[config.mk]
export PLATFORM = ihp-sg13g2
export DESIGN_NAME = voice_scheduler
export DESIGN_NICKNAME = d
export VERILOG_FILES = /design/src/rtl/voice_scheduler_pkg.sv /design/src/rtl/freq_gen.sv /design/src/rtl/voice_scheduler.sv
export SDC_FILE = /design/constraint.sdc
export NUM_CORES = 1
export LEC_CHECK = 0
export BUFFER_PORTS_ARGS = -buffer_cell sg13g2_buf_2
export CORE_AREA = 20 20 217 299
export CTS_BUF_LIST = sg13g2_buf_8
export CTS_CLUSTER_SIZE = 5
export DETAILED_ROUTE_END_ITERATION = 16
export DIE_AREA = 0 0 237 319
export SYNTH_ARGS = -nofsm -noshare
export SYNTH_HDL_FRONTEND = slang
export SYNTH_SLANG_ARGS = --single-unit
[constraint.sdc]
create_clock -name clk -period 1.4 [get_ports clk]
set_clock_uncertainty 0.2 [all_clocks]
set_input_delay 0.14 -clock clk [delete_from_list [all_inputs] [get_ports clk]]
set_output_delay 0.14 -clock clk [all_outputs]
set_load 0.01 [all_outputs]
[src/rtl/voice_scheduler_pkg.sv]
// rtl/voice_scheduler_pkg.sv - shared types, widths and note table for the voice scheduler
//
// Purpose: holds the FSM state encoding, voice count, note-code field widths,
// period width and the octave-0 half-period table used by freq_gen.
// Ports: none (package).

package voice_scheduler_pkg;

  localparam int NUM_VOICES    = 4;
  localparam int VOICE_W       = 2;
  localparam int OCT_W         = 3;
  localparam int NOTE_W        = 4;
  localparam int CODE_W        = OCT_W + NOTE_W;
  localparam int PERIOD_W      = 13;
  localparam int MIX_W         = 3;
  localparam int NOTES_PER_OCT = 12;
  localparam int MAX_OCTAVE    = 4;

  typedef enum logic [1:0] {
    ST_IDLE   = 2'd0,
    ST_LOOKUP = 2'd1,
    ST_LOAD   = 2'd2
  } state_e;

  // Octave-0 half-periods in clocks, equal-tempered from C = 5968.
  // Higher octaves are derived by right-shifting, so only one octave is stored.
  function automatic logic [PERIOD_W-1:0] base_period(input logic [NOTE_W-1:0] note);
    case (note)
      4'd0:    base_period = 13'd5968;
      4'd1:    base_period = 13'd5633;
      4'd2:    base_period = 13'd5317;
      4'd3:    base_period = 13'd5018;
      4'd4:    base_period = 13'd4737;
      4'd5:    base_period = 13'd4471;
      4'd6:    base_period = 13'd4220;
      4'd7:    base_period = 13'd3983;
      4'd8:    base_period = 13'd3760;
      4'd9:    base_period = 13'd3549;
      4'd10:   base_period = 13'd3349;
      4'd11:   base_period = 13'd3161;
      default: base_period = 13'd0;
    endcase
  endfunction

endpackage

[src/rtl/freq_gen.sv]
// rtl/freq_gen.sv - note code to half-period lookup with one registered stage
//
// Purpose: maps a 7-bit note code {octave, note} to a 13-bit half-period.
// Notes 12-15 and octaves 5-7 map to 0 (silent).
// Ports:
//   clk      in   system clock
//   code_i   in   note code {octave[2:0], note[3:0]}
//   period_o out  registered half-period, valid one cycle after code_i

module freq_gen
  import voice_scheduler_pkg::*;
(
  input  logic                clk,
  input  logic [CODE_W-1:0]   code_i,
  output logic [PERIOD_W-1:0] period_o
);

  logic [OCT_W-1:0]    octave;
  logic [NOTE_W-1:0]   note;
  logic [PERIOD_W-1:0] period_d;
  logic [PERIOD_W-1:0] period_q;

  assign octave = code_i[CODE_W-1 -: OCT_W];
  assign note   = code_i[NOTE_W-1:0];

  always_comb begin
    period_d = '0;
    if ((note < NOTE_W'(NOTES_PER_OCT)) && (octave <= OCT_W'(MAX_OCTAVE))) begin
      period_d = base_period(note) >> octave;
    end
  end

  // Table output carries no reset: it is only consumed in LOAD, which always
  // follows a LOOKUP cycle that refreshed it.
  always_ff @(posedge clk) begin
    period_q <= period_d;
  end

  assign period_o = period_q;

endmodule

[src/rtl/voice_scheduler.sv]
// rtl/voice_scheduler.sv - four-voice square-wave tone scheduler with shared note lookup
//
// Purpose: accepts note on/off requests, looks up the half-period through a
// single shared freq_gen, and runs one square-wave divider per voice.
// Ports:
//   clk           in   system clock
//   rst           in   synchronous active-high reset
//   req_valid     in   note update request
//   req_ready     out  request can be accepted this cycle
//   req_voice     in   target voice 0-3
//   req_on        in   1 = note on with req_code, 0 = note off
//   req_code      in   note code {octave, note}
//   voice_sq      out  square wave per voice
//   voice_active  out  voice has a nonzero half-period loaded
//   mix           out  registered popcount of voice_sq (one-cycle lag)

module voice_scheduler
  import voice_scheduler_pkg::*;
(
  input  logic                  clk,
  input  logic                  rst,
  input  logic                  req_valid,
  output logic                  req_ready,
  input  logic [VOICE_W-1:0]    req_voice,
  input  logic                  req_on,
  input  logic [CODE_W-1:0]     req_code,
  output logic [NUM_VOICES-1:0] voice_sq,
  output logic [NUM_VOICES-1:0] voice_active,
  output logic [MIX_W-1:0]      mix
);

  state_e state_q, state_d;

  logic [VOICE_W-1:0]    voice_q, voice_d;
  logic [CODE_W-1:0]     code_q, code_d;
  logic                  load_en;
  logic                  off_en;
  logic [PERIOD_W-1:0]   lut_period;

  logic [PERIOD_W-1:0]   period_q [NUM_VOICES];
  logic [PERIOD_W-1:0]   period_d [NUM_VOICES];
  logic [PERIOD_W-1:0]   cnt_q    [NUM_VOICES];
  logic [PERIOD_W-1:0]   cnt_d    [NUM_VOICES];
  logic [NUM_VOICES-1:0] sq_q, sq_d;
  logic [NUM_VOICES-1:0] active_q, active_d;
  logic [MIX_W-1:0]      mix_q, mix_d;

  // The captured code feeds the lookup continuously; its registered output is
  // only sampled in LOAD.
  freq_gen u_freq_gen (
    .clk      (clk),
    .code_i   (code_q),
    .period_o (lut_period)
  );

  always_comb begin
    state_d   = state_q;
    voice_d   = voice_q;
    code_d    = code_q;
    req_ready = 1'b0;
    load_en   = 1'b0;
    off_en    = 1'b0;
    unique case (state_q)
      ST_IDLE: begin
        req_ready = 1'b1;
        if (req_valid) begin
          voice_d = req_voice;
          code_d  = req_code;
          if (req_on) begin
            state_d = ST_LOOKUP;
          end else begin
            off_en = 1'b1;
          end
        end
      end
      ST_LOOKUP: begin
        state_d = ST_LOAD;
      end
      ST_LOAD: begin
        load_en = 1'b1;
        state_d = ST_IDLE;
      end
      default: begin
        state_d = ST_IDLE;
      end
    endcase
  end

  // Per-voice divider. A LOAD or note-off for a voice overrides its counter
  // step that cycle; a reload keeps the current output level so a pitch change
  // does not glitch the phase.
  always_comb begin
    sq_d     = sq_q;
    active_d = '0;
    mix_d    = '0;
    for (int i = 0; i < NUM_VOICES; i++) begin
      period_d[i] = period_q[i];
      cnt_d[i]    = cnt_q[i];
      if (load_en && (voice_q == VOICE_W'(i))) begin
        period_d[i] = lut_period;
        if (lut_period != '0) begin
          cnt_d[i] = lut_period - PERIOD_W'(1);
        end else begin
          cnt_d[i] = '0;
          sq_d[i]  = 1'b0;
        end
      end else if (off_en && (req_voice == VOICE_W'(i))) begin
        period_d[i] = '0;
        cnt_d[i]    = '0;
        sq_d[i]     = 1'b0;
      end else if (period_q[i] != '0) begin
        if (cnt_q[i] != '0) begin
          cnt_d[i] = cnt_q[i] - PERIOD_W'(1);
        end else begin
          sq_d[i]  = ~sq_q[i];
          cnt_d[i] = period_q[i] - PERIOD_W'(1);
        end
      end else begin
        cnt_d[i] = '0;
        sq_d[i]  = 1'b0;
      end
      // Derived from the next period so voice_active moves on the same edge
      // as the period write.
      active_d[i] = (period_d[i] != '0);
      mix_d       = mix_d + MIX_W'(sq_q[i]);
    end
  end

  always_ff @(posedge clk) begin
    if (rst) begin
      state_q  <= ST_IDLE;
      voice_q  <= '0;
      code_q   <= '0;
      sq_q     <= '0;
      active_q <= '0;
      mix_q    <= '0;
      for (int i = 0; i < NUM_VOICES; i++) begin
        period_q[i] <= '0;
        cnt_q[i]    <= '0;
      end
    end else begin
      state_q  <= state_d;
      voice_q  <= voice_d;
      code_q   <= code_d;
      sq_q     <= sq_d;
      active_q <= active_d;
      mix_q    <= mix_d;
      for (int i = 0; i < NUM_VOICES; i++) begin
        period_q[i] <= period_d[i];
        cnt_q[i]    <= cnt_d[i];
      end
    end
  end

  assign voice_sq     = sq_q;
  assign voice_active = active_q;
  assign mix          = mix_q;

endmodule

==> impl_metrics.py, run 1 <==
metrics = {
    "cts": {
        "cts_tree": "built",
        "clockBufferDepth": 3,
        "h-tree-depth": 5,
        "clkSinkCount": 152,
        "cts_buffers": 49,
        "cts_root_buf": "buf_8",
        "clkLatencyLatePin_ps": 310,
        "path_clk_slew_ps": 30,
    },
    "logic_synthesis": {
        "seq_area_frac_synth": 0.463,
        "netlist_area_um2": 16100,
        "synth_ff_type": "dfrbpq_1",
        "synth-warning-count": 1,
        "synth_top_area_frac": 0.463,
        "synth-seq-cells": 152,
        "synthTopCellsByArea": "dfrbpq_1 (46%), a21oi_1 (6.0%), nand2_1 (4.8%), nor2_1 (4.6%), o21ai_1 (4.6%)",
        "syn_area_per_cell_um2": 15.3,
        "ys_types": 40,
        "netlist_instances": 1053,
        "synth_top_area_cell": "dfrbpq_1",
    },
    "worst_hold_path": {
        "hold_end": "code_q[0]$_SDFFE_PP0P_",
        "hold_path.startpoint": "req_valid",
        "hold_depth": 5,
        "worst_hold_path_type": "in -> reg",
    },
    "power_and_ir_drop": {
        "p_int_mw": 9.77,
        "pwr-share-clk": 0.316,
        "peakVddDrop_uv": 6830,
        "power_mw": 12.5,
        "p_switching_mw": 2.78,
        "p_sw_frac": 0.221,
        "p_leak_nw": 2150,
        "powerDensity_nw_per_um2": 572,
        "comb_power_share": 0.187,
        "sequentialPowerShare": 0.497,
    },
    "worst_setup_path": {
        "r2r_cells": 7,
        "crit_start": "cnt_q[3][8]$_SDFF_PP0_",
        "r2r-end": "cnt_q[3][12]$_SDFF_PP0_",
        "reg2reg_from": "cnt_q[3][8]$_SDFF_PP0_",
        "crit_type": "reg -> reg",
        "worst_ep_required_time_ps": 1390,
        "endpoint_kind": "flop",
        "ff2ff_setup_slack_ps": -110,
        "path_max_fanout": 4,
        "cp_data_arrival_time_ps": 1500,
        "critPathLaunchType": "flop",
    },
    "layout": {
        "drive_above_1_share": 0.235,
        "final_util": 0.404,
        "num_antenna_cells": 0,
        "layout_common_cells": "buf_1 (244), tiehi (152), dfrbpq_1 (129)",
        "final_common_cell": "buf_1",
        "final_cells": 1566,
        "area_growth_pct": 36.3,
        "fin_area_um2": 21900,
        "n_fill_cell": 3383,
        "nets": 1573,
    },
    "die": {
        "core_area_um2": 54300,
        "tap_cells": 0,
        "start_util": 0.296,
        "die_h_um": 319,
        "io-pin-count": 25,
        "placementRows": 73,
        "die_area_um2": 75600,
        "die_w_um": 237,
    },
    "sta": {
        "worst_slew_pin_slew_ps": 371,
        "finalCritPeriodShare": 1.08,
        "maxSlewViolCount": 0,
        "drv_fanout": 1,
        "setup_slack_ps": -106,
        "rsz0062_at_grt": "true",
        "layout_min_cycle_time_ps": 1510,
        "hold_violations": 0,
        "slew_headroom": 0.852,
        "setup_viol": 44,
        "max_freq_mhz": 664,
    },
    "route": {
        "via_per_inst": 5.92,
        "wl_per_cell_um": 24.4,
        "dr_wl_metal4_um": 2610,
        "drt-metal2-wl_um": 21400,
        "drc_errors": 0,
        "dr.pass1.iters": 4,
        "antenna_left": 0,
        "vias": 9267,
        "drt-total-wl_um": 38200,
        "metal3_length_um": 14100,
        "drt_iter0_drc": 721,
    },
    "outcome": {
        "status": "finished with violations",
        "violations": "fanout limit, setup timing",
    },
    "placement": {
        "hpwl_um": 28400,
        "portBuffers": 24,
        "dpl_cell_area_um2": 18900,
        "place_ws_ps": -135,
        "place_inst": 1423,
        "gp_congestion": 0.502,
    },
    "global_route": {
        "grt_pass1_wl_um": 56700,
        "grt_use_total": 0.0641,
        "grt_pass1_vias": 8635,
        "antenna_found_initial": 0,
        "overflow": 0,
        "grt_max_degree": 17,
    },
    "flow_run": {
        "cap_violations": 0,
    },
}
state kept, by name, summed over array words and instances (netlist names), named ones only:
register / count
voice_q: 2
cnt_q: 52
voice_active: 4
code_q: 7
state_q: 2
u_freq_gen.period_o: 13
voice_sq: 4
period_q: 52
mix: 3
repair_timing:
| action | CTS | global route |
|---|---|---|
| endpoints found under the setup margin | 72 | 109 |
| resized for setup | 74 | 162 |
| setup buffers | 50 | 36 |
| pin swaps | 45 | 84 |
| hold buffers | 11 | 0 |
| endpoints found under the hold margin | 9 | 0 |
critical path: stages, from the launching register on:
cell      delay, ps
dfrbpq_1        170
or4_1           250
or3_2           220
buf_1            80
nor3_2          100
nor3_2           90
a221oi_1        180
a21o_1          100
cells by family (layout without fill, tap and decap cells):
| logic type | count (synthesis) | after routing | synth area share |
|---|---|---|---|
| other cells | 1 | 152 | 0.000451 |
| mux | 25 | 25 | 0.0294 |
| simple gates | 446 | 446 | 0.247 |
| xor+xnor | 27 | 27 | 0.0244 |
| buf+inv | 122 | 484 | 0.0622 |
| compound gates | 280 | 280 | 0.174 |
| flops | 152 | 152 | 0.463 |
synthesized netlist by cell type (26+ instances only):
cell type and count:
a21oi_1 106, buf_1 55, buf_2 28, o21ai_1 81, nor2_1 103, dfrbpq_1 152
a22oi_1 54, inv_1 28, nand2_1 106, nand3_1 37, nor3_1 48, a21o_1 26
worst max path at each step:
stage	end	depth (start not counted)	slack [ps]
global placement	cnt_q[3][8]$_SDFF_PP0_	8	-140
detailed placement	flop	10	-140
CTS	cnt_q[3][9]$_SDFF_PP0_	7	-70
floorplan	cnt_q[3][12]$_SDFF_PP0_	8	-100
finish	cnt_q[3][12]$_SDFF_PP0_	7	-110
global route	flop	8	-150
metal layers:
metal | vias to the layer above | part of all wire | GRT usage
Metal5 | - | 0.00047 | 0
Metal3 | 381 | 0.37 | 0.0877
Metal1 | 4682 | - | -
Metal4 | 4 | 0.068 | 0.00463
Metal2 | 4200 | 0.56 | 0.173
power by group through the flow:
stage	clock network (mW)	logic [mW]	registers [mW]
floorplan	0	1.18	6.21
global placement	0	1.82	6.26
detailed placement	0	1.84	6.27
CTS	4.02	2.03	6.22
global route	4.22	2.53	6.25
finish	3.97	2.35	6.23
cell type report:
type / instances / area [um^2] / share of cell area
inverter: 28 / 160 / 0.00728
sequential: 152 / 7490 / 0.341
timing repair buffer: 399 / 3690 / 0.168
multi-input combinational: 778 / 8300 / 0.378
clock buffer: 49 / 1160 / 0.0527
tie: 152 / 1100 / 0.0503
clock inverter: 8 / 43.5 / 0.00199
metrics by stage:
step | setup TNS [ps] | hold WS (ps)
global placement | -2920 | 107
CTS | -750 | 18.2
finish | -1900 | 64.7
global route | -5530 | 51.6
floorplan | -456 | 45.8
detailed placement | -4650 | 104
No activity file was read; power rests on OpenSTA's default activity.
==> run 2: changes to the inputs <==
- CORE_AREA: 20 20 217 299 -> 20 20 191 262
- DIE_AREA: 0 0 237 319 -> 0 0 211 282
==> run 2 against run 1 <==
The flow still finishes with violations (fanout limit, setup timing). First-iteration DRC count increased by 4.4%. Die area down 21%. Global-route usage grew 1.7 points. Register-to-register slack worse by 20 ps. Clock-buffer cell count is the same. Critical path depth rose by 2. Combinational power barely moved. Sequential cell count is the same. Critical path type unchanged. Largest power group unchanged.
==> impl_metrics.py, run 2 (same netlist as run 1, synthesis figures left out) <==
metrics = {
    "sta": {
        "worst_slew_pin_slew_ps": 307,
        "hold_violations": 0,
        "layout_min_cycle_time_ps": 1530,
        "slew_headroom": 0.878,
        "maxSlewViolCount": 0,
        "drv_fanout": 1,
        "setup_slack_ps": -128,
        "rsz0062_at_grt": "true",
        "finalCritPeriodShare": 1.09,
        "setup_viol": 54,
        "hold_slack_ps": 10.4,
        "max_freq_mhz": 655,
    },
    "die": {
        "die_w_um": 211,
        "die_area_um2": 59500,
        "tap_cells": 0,
        "core_area_um2": 40600,
        "start_util": 0.397,
        "io-pin-count": 25,
        "die_h_um": 282,
        "placementRows": 63,
    },
    "global_route": {
        "overflow": 0,
        "grt_max_degree": 17,
        "grt_pass1_wl_um": 56300,
        "antenna_found_initial": 0,
        "grt_use_total": 0.0813,
        "grt_pass1_vias": 8531,
    },
    "worst_setup_path": {
        "cp-endpoint": "cnt_q[2][7]$_SDFF_PP0_",
        "critPathSlowestCell": "dfrbpq_2",
        "crit_chain": "nor4_2, buf_2, buf_2, nand3_1, o21ai_1, buf_2, o21ai_1, o21ai_1, a21o_1",
        "critPathLaunchType": "flop",
        "crit_type": "reg -> reg",
        "r2r_cells": 9,
        "max_stage_delay_ps": 190,
        "cp_top_family": "compound AO/OA/AOI/OAI gates",
        "cp_data_arrival_time_ps": 1510,
        "ff2ff_setup_slack_ps": -130,
        "worst_ep_required_time_ps": 1380,
        "path_depth": 9,
        "path_max_fanout": 5,
        "endpoint_kind": "flop",
        "r2r-end": "cnt_q[2][7]$_SDFF_PP0_",
        "worst-path-buf-inv": 3,
        "reg2reg_from": "cnt_q[2][8]$_SDFF_PP0_",
        "crit_start": "cnt_q[2][8]$_SDFF_PP0_",
    },
    "route": {
        "antenna_left": 0,
        "wl_per_cell_um": 24.0,
        "drt_iter0_drc": 753,
        "dr.pass1.iters": 5,
        "metal3_length_um": 13300,
        "via_per_inst": 5.82,
        "drc_errors": 0,
        "drt-total-wl_um": 37900,
        "drt-metal2-wl_um": 21800,
        "vias": 9182,
        "dr_wl_metal4_um": 2800,
    },
    "cts": {
        "cts_root_buf": "buf_8",
        "h-tree-depth": 5,
        "clkSinkCount": 152,
        "clkLatencyLatePin_ps": 310,
        "cts_buffers": 49,
        "cts_tree": "built",
        "path_clk_slew_ps": 30,
        "clockBufferDepth": 3,
    },
    "flow_run": {
        "cap_violations": 0,
    },
    "layout": {
        "final_common_cell": "buf_1",
        "final_cells": 1579,
        "num_antenna_cells": 0,
        "n_fill_cell": 2291,
        "layout_common_cells": "buf_1 (252), tiehi (152), dfrbpq_1 (138)",
        "drive_above_1_share": 0.220,
        "area_growth_pct": 37.5,
        "nets": 1586,
    },
    "worst_hold_path": {
        "hold_path.startpoint": "req_code[3]",
        "worst_hold_path_type": "in -> reg",
    },
    "placement": {
        "portBuffers": 24,
        "gp_congestion": 0.515,
        "hpwl_um": 28000,
        "place_ws_ps": -140,
        "place_inst": 1444,
    },
    "outcome": {
        "status": "finished with violations",
        "violations": "fanout limit, setup timing",
    },
    "power_and_ir_drop": {
        "p_leak_nw": 1290,
        "powerDensity_nw_per_um2": 566,
        "peakVddDrop_uv": 12300,
    },
}
[run 2: cell types whose count changed in the layout (fill, tap and decap cells not counted), moves of 3 or more]
cell           delta
and2_1            -3
dfrbpq_1          +9
dlygate4sd3_1     -3
nand2_2           -6
nor2_2            -7
buf_2             -4
and2_2            +3
dfrbpq_2          -9
nor2_1            +7
buf_1             +8
buf_8            +11
nand2_1           +6
[run 2: where the power goes]
part	internal [mW]	total (mW)	switching, mW
clock	2.58	3.97	1.40
combinational	1.06	2.32	1.26
sequential	6.13	6.23	0.104
[run 2: repair_timing]
action,in CTS,in global routing
endpoints found under the hold margin,15,0
pin swaps,44,108
hold buffers,8,0
setup buffers,46,36
setup endpoints to repair,92,103
resized for setup,65,141
[run 2: worst min path at each step]
stage / endpoint / slack (ps) / depth (start not counted)
final: code_q[3]$_SDFFE_PP0P_ / 10 / 5
after global routing: code_q[3]$_SDFFE_PP0P_ / 7 / 5
after CTS: code_q[2]$_SDFFE_PP0P_ / 10 / 5
after detailed placement: u_freq_gen.period_o[12]$_SDFF_PP0_ / 110 / 1
after global placement: u_freq_gen.period_o[12]$_SDFF_PP0_ / 100 / 1
after floorplan: code_q[4]$_SDFFE_PP0P_ / 50 / 2
[run 2: worst reg2reg max path, stage by stage (launching register included)]
cell and delay [ps]:
dfrbpq_2 190, nor4_2 130, buf_2 110, buf_2 80
nand3_1 100, o21ai_1 110, buf_2 130, o21ai_1 120
o21ai_1 140, a21o_1 110
[run 2: cell type report]
type	instances	area [um^2]	area share
multi-input combinational	778	8230	0.372
sequential	152	7470	0.338
timing repair buffer	412	3960	0.179
clock buffer	49	1160	0.0522
tie	152	1100	0.0499
inverter	28	156	0.00705
clock inverter	8	43.5	0.00197
[run 2: through the flow]
stage | setup TNS [ps] | util | power [mW] | instance area (um^2)
after global placement | -4360 | 0.471 | 8.12 | 19100
final | -2510 | 0.545 | 12.5 | 22100
after global routing | -7880 | 0.545 | 13.0 | 22100
after CTS | -477 | 0.520 | 12.3 | 21100
after floorplan | -456 | - | 7.39 | 17200
after detailed placement | -5750 | 0.471 | 8.14 | 19100
[run 2: routing by layer]
layer / part of all wire / track usage
Metal4: 0.074 / 0.00750
Metal5: 0 / 0
Metal2: 0.57 / 0.230
Metal3: 0.35 / 0.103
==> run 3: changes to the inputs <==
- CORE_AREA: 20 20 191 262 -> 22 22 193 264
- DIE_AREA: 0 0 211 282 -> 0 0 215 286
- SKIP_CTS_REPAIR_TIMING: default -> 1
==> run 3 against run 2 <==
The flow still finishes with violations (fanout limit, setup timing). Clock-buffer cell count did not move. Power up 1.2%. Fmax is 0.37% lower. Via count up 0.24%. Critical endpoint is now cnt_q[2][4]$_SDFF_PP0_.
==> impl_metrics.py, run 3 (same netlist as run 1, synthesis figures left out) <==
metrics = {
    "layout": {
        "final_common_cell": "buf_1",
        "drive_above_1_share": 0.218,
        "final_util": 0.547,
        "num_antenna_cells": 0,
        "nets": 1588,
        "final_cells": 1581,
        "layout_common_cells": "buf_1 (251), tiehi (152), dfrbpq_1 (140)",
        "area_growth_pct": 38.3,
    },
    "worst_setup_path": {
        "max_stage_delay_ps": 210,
        "worst_ep_required_time_ps": 1370,
        "critPathSlowestCell": "nor4_2",
        "critPathLaunchType": "flop",
        "cp_data_arrival_time_ps": 1510,
        "crit_type": "reg -> reg",
        "path_max_fanout": 4,
        "endpoint_kind": "flop",
        "crit_chain": "nor4_2, buf_1, buf_1, nand2b_1, o21ai_1, buf_2, buf_8, nand2_1, o21ai_1",
    },
    "die": {
        "io-pin-count": 25,
        "die_w_um": 215,
        "die_area_um2": 61500,
        "placementRows": 63,
        "die_h_um": 286,
        "tap_cells": 0,
        "start_util": 0.396,
        "core_area_um2": 40700,
    },
    "route": {
        "via_per_inst": 5.82,
        "dr.pass1.iters": 4,
        "drt-total-wl_um": 37700,
        "wl_per_cell_um": 23.9,
        "vias": 9204,
        "drc_errors": 0,
        "drt_iter0_drc": 702,
        "antenna_left": 0,
    },
    "cts": {
        "path_clk_slew_ps": 30,
        "cts_tree": "built",
        "cts_root_buf": "buf_8",
        "h-tree-depth": 5,
        "clkSinkCount": 152,
        "cts_buffers": 49,
        "clockBufferDepth": 3,
        "clkLatencyLatePin_ps": 310,
    },
    "power_and_ir_drop": {
        "comb_power_share": 0.196,
        "peakVddDrop_uv": 11400,
        "p_leak_nw": 1290,
        "powerDensity_nw_per_um2": 570,
        "p_switching_mw": 2.79,
        "sequentialPowerShare": 0.490,
        "p_sw_frac": 0.220,
        "pwr-share-clk": 0.314,
        "p_int_mw": 9.89,
    },
    "global_route": {
        "grt_pass1_vias": 8480,
        "overflow": 0,
        "grt_pass1_wl_um": 55500,
        "antenna_found_initial": 0,
        "grt_max_degree": 17,
        "grt_use_total": 0.0788,
    },
    "sta": {
        "finalCritPeriodShare": 1.10,
        "drv_fanout": 1,
        "maxSlewViolCount": 0,
        "rsz0062_at_grt": "true",
        "layout_min_cycle_time_ps": 1530,
        "worst_slew_pin_slew_ps": 323,
        "hold_violations": 0,
        "setup_slack_ps": -133,
        "max_freq_mhz": 652,
        "setup_viol": 63,
        "slew_headroom": 0.871,
        "hold_slack_ps": 74.3,
    },
    "placement": {
        "hpwl_um": 28200,
        "place_inst": 1451,
        "gp_congestion": 0.509,
        "portBuffers": 24,
    },
    "outcome": {
        "violations": "fanout limit, setup timing",
        "status": "finished with violations",
    },
    "flow_run": {
        "cap_violations": 0,
    },
    "worst_hold_path": {
        "worst_hold_path_type": "in -> reg",
    },
}
run 3: cell count changes in the layout (fill, tap and decap cells not counted), moves of 4 or more:
cell and delta:
nor3_1 +7, inv_2 +4, nor3_2 -7, a21oi_1 +5, inv_1 -4, nand2_2 +6
buf_8 +7, a21oi_2 -5, buf_2 -6, nand2_1 -6
run 3: power groups by stage:
stage               combinational (mW)  clock (mW)  sequential, mW
floorplan                         1.18           0            6.21
global placement                  1.89           0            6.25
detailed placement                1.92           0            6.26
CTS                               1.93        4.00            6.21
global route                      2.69        4.21            6.23
finish                            2.48        3.98            6.22
run 3: through the flow:
step                setup TNS (ps)  cell area, um^2  power, mW  setup slack [ps]
global placement             -3780            19200       8.14              -124
global route                 -8310            22300       13.1              -243
CTS                          -5640            20400       12.1              -161
finish                       -2540            22300       12.7              -133
detailed placement           -5800            19200       8.18              -141
floorplan                     -456            17200       7.39             -98.1
run 3: worst paths after layout:
path	from	slack, ps	depth (start not counted)	to
worst max-delay path	u_freq_gen.period_o[3]$_SDFF_PN0_	-130	9	cnt_q[2][4]$_SDFF_PP0_
worst min-delay path	req_valid	70	5	state_q[0]$_SDFFE_PP0P_
worst max register to register	u_freq_gen.period_o[3]$_SDFF_PN0_	-130	9	cnt_q[2][4]$_SDFF_PP0_
worst min register to register	flop	110	1	u_freq_gen.period_o[12]$_SDFF_PP0_
run 3: area by class of cell:
| class | instances | area (um^2) |
|---|---|---|
| Multi-Input combinational cell | 778 | 8170 |
| Tie cell | 152 | 1100 |
| Fill cell | 2290 | 18400 |
| Inverter | 28 | 163 |
| Timing Repair Buffer | 414 | 4160 |
| Clock buffer | 49 | 1160 |
| Clock inverter | 8 | 43.5 |
| Sequential cell | 152 | 7470 |
run 3: worst max-delay path: cells and delay by family (launching register included):
kind | cells | cell delay [ps]
compound gates | 2 | 210
buf+inv | 4 | 410
flops | 1 | 190
simple gates | 3 | 390
run 3: metal layers:
metal	GRT usage	share of wire	wire (um)	vias to the layer above
Metal3	0.104	0.36	13500	382
Metal1	-	-	-	4710
Metal5	0	0.00053	20	-
Metal2	0.221	0.57	21600	4107
Metal4	0.00260	0.070	2640	5
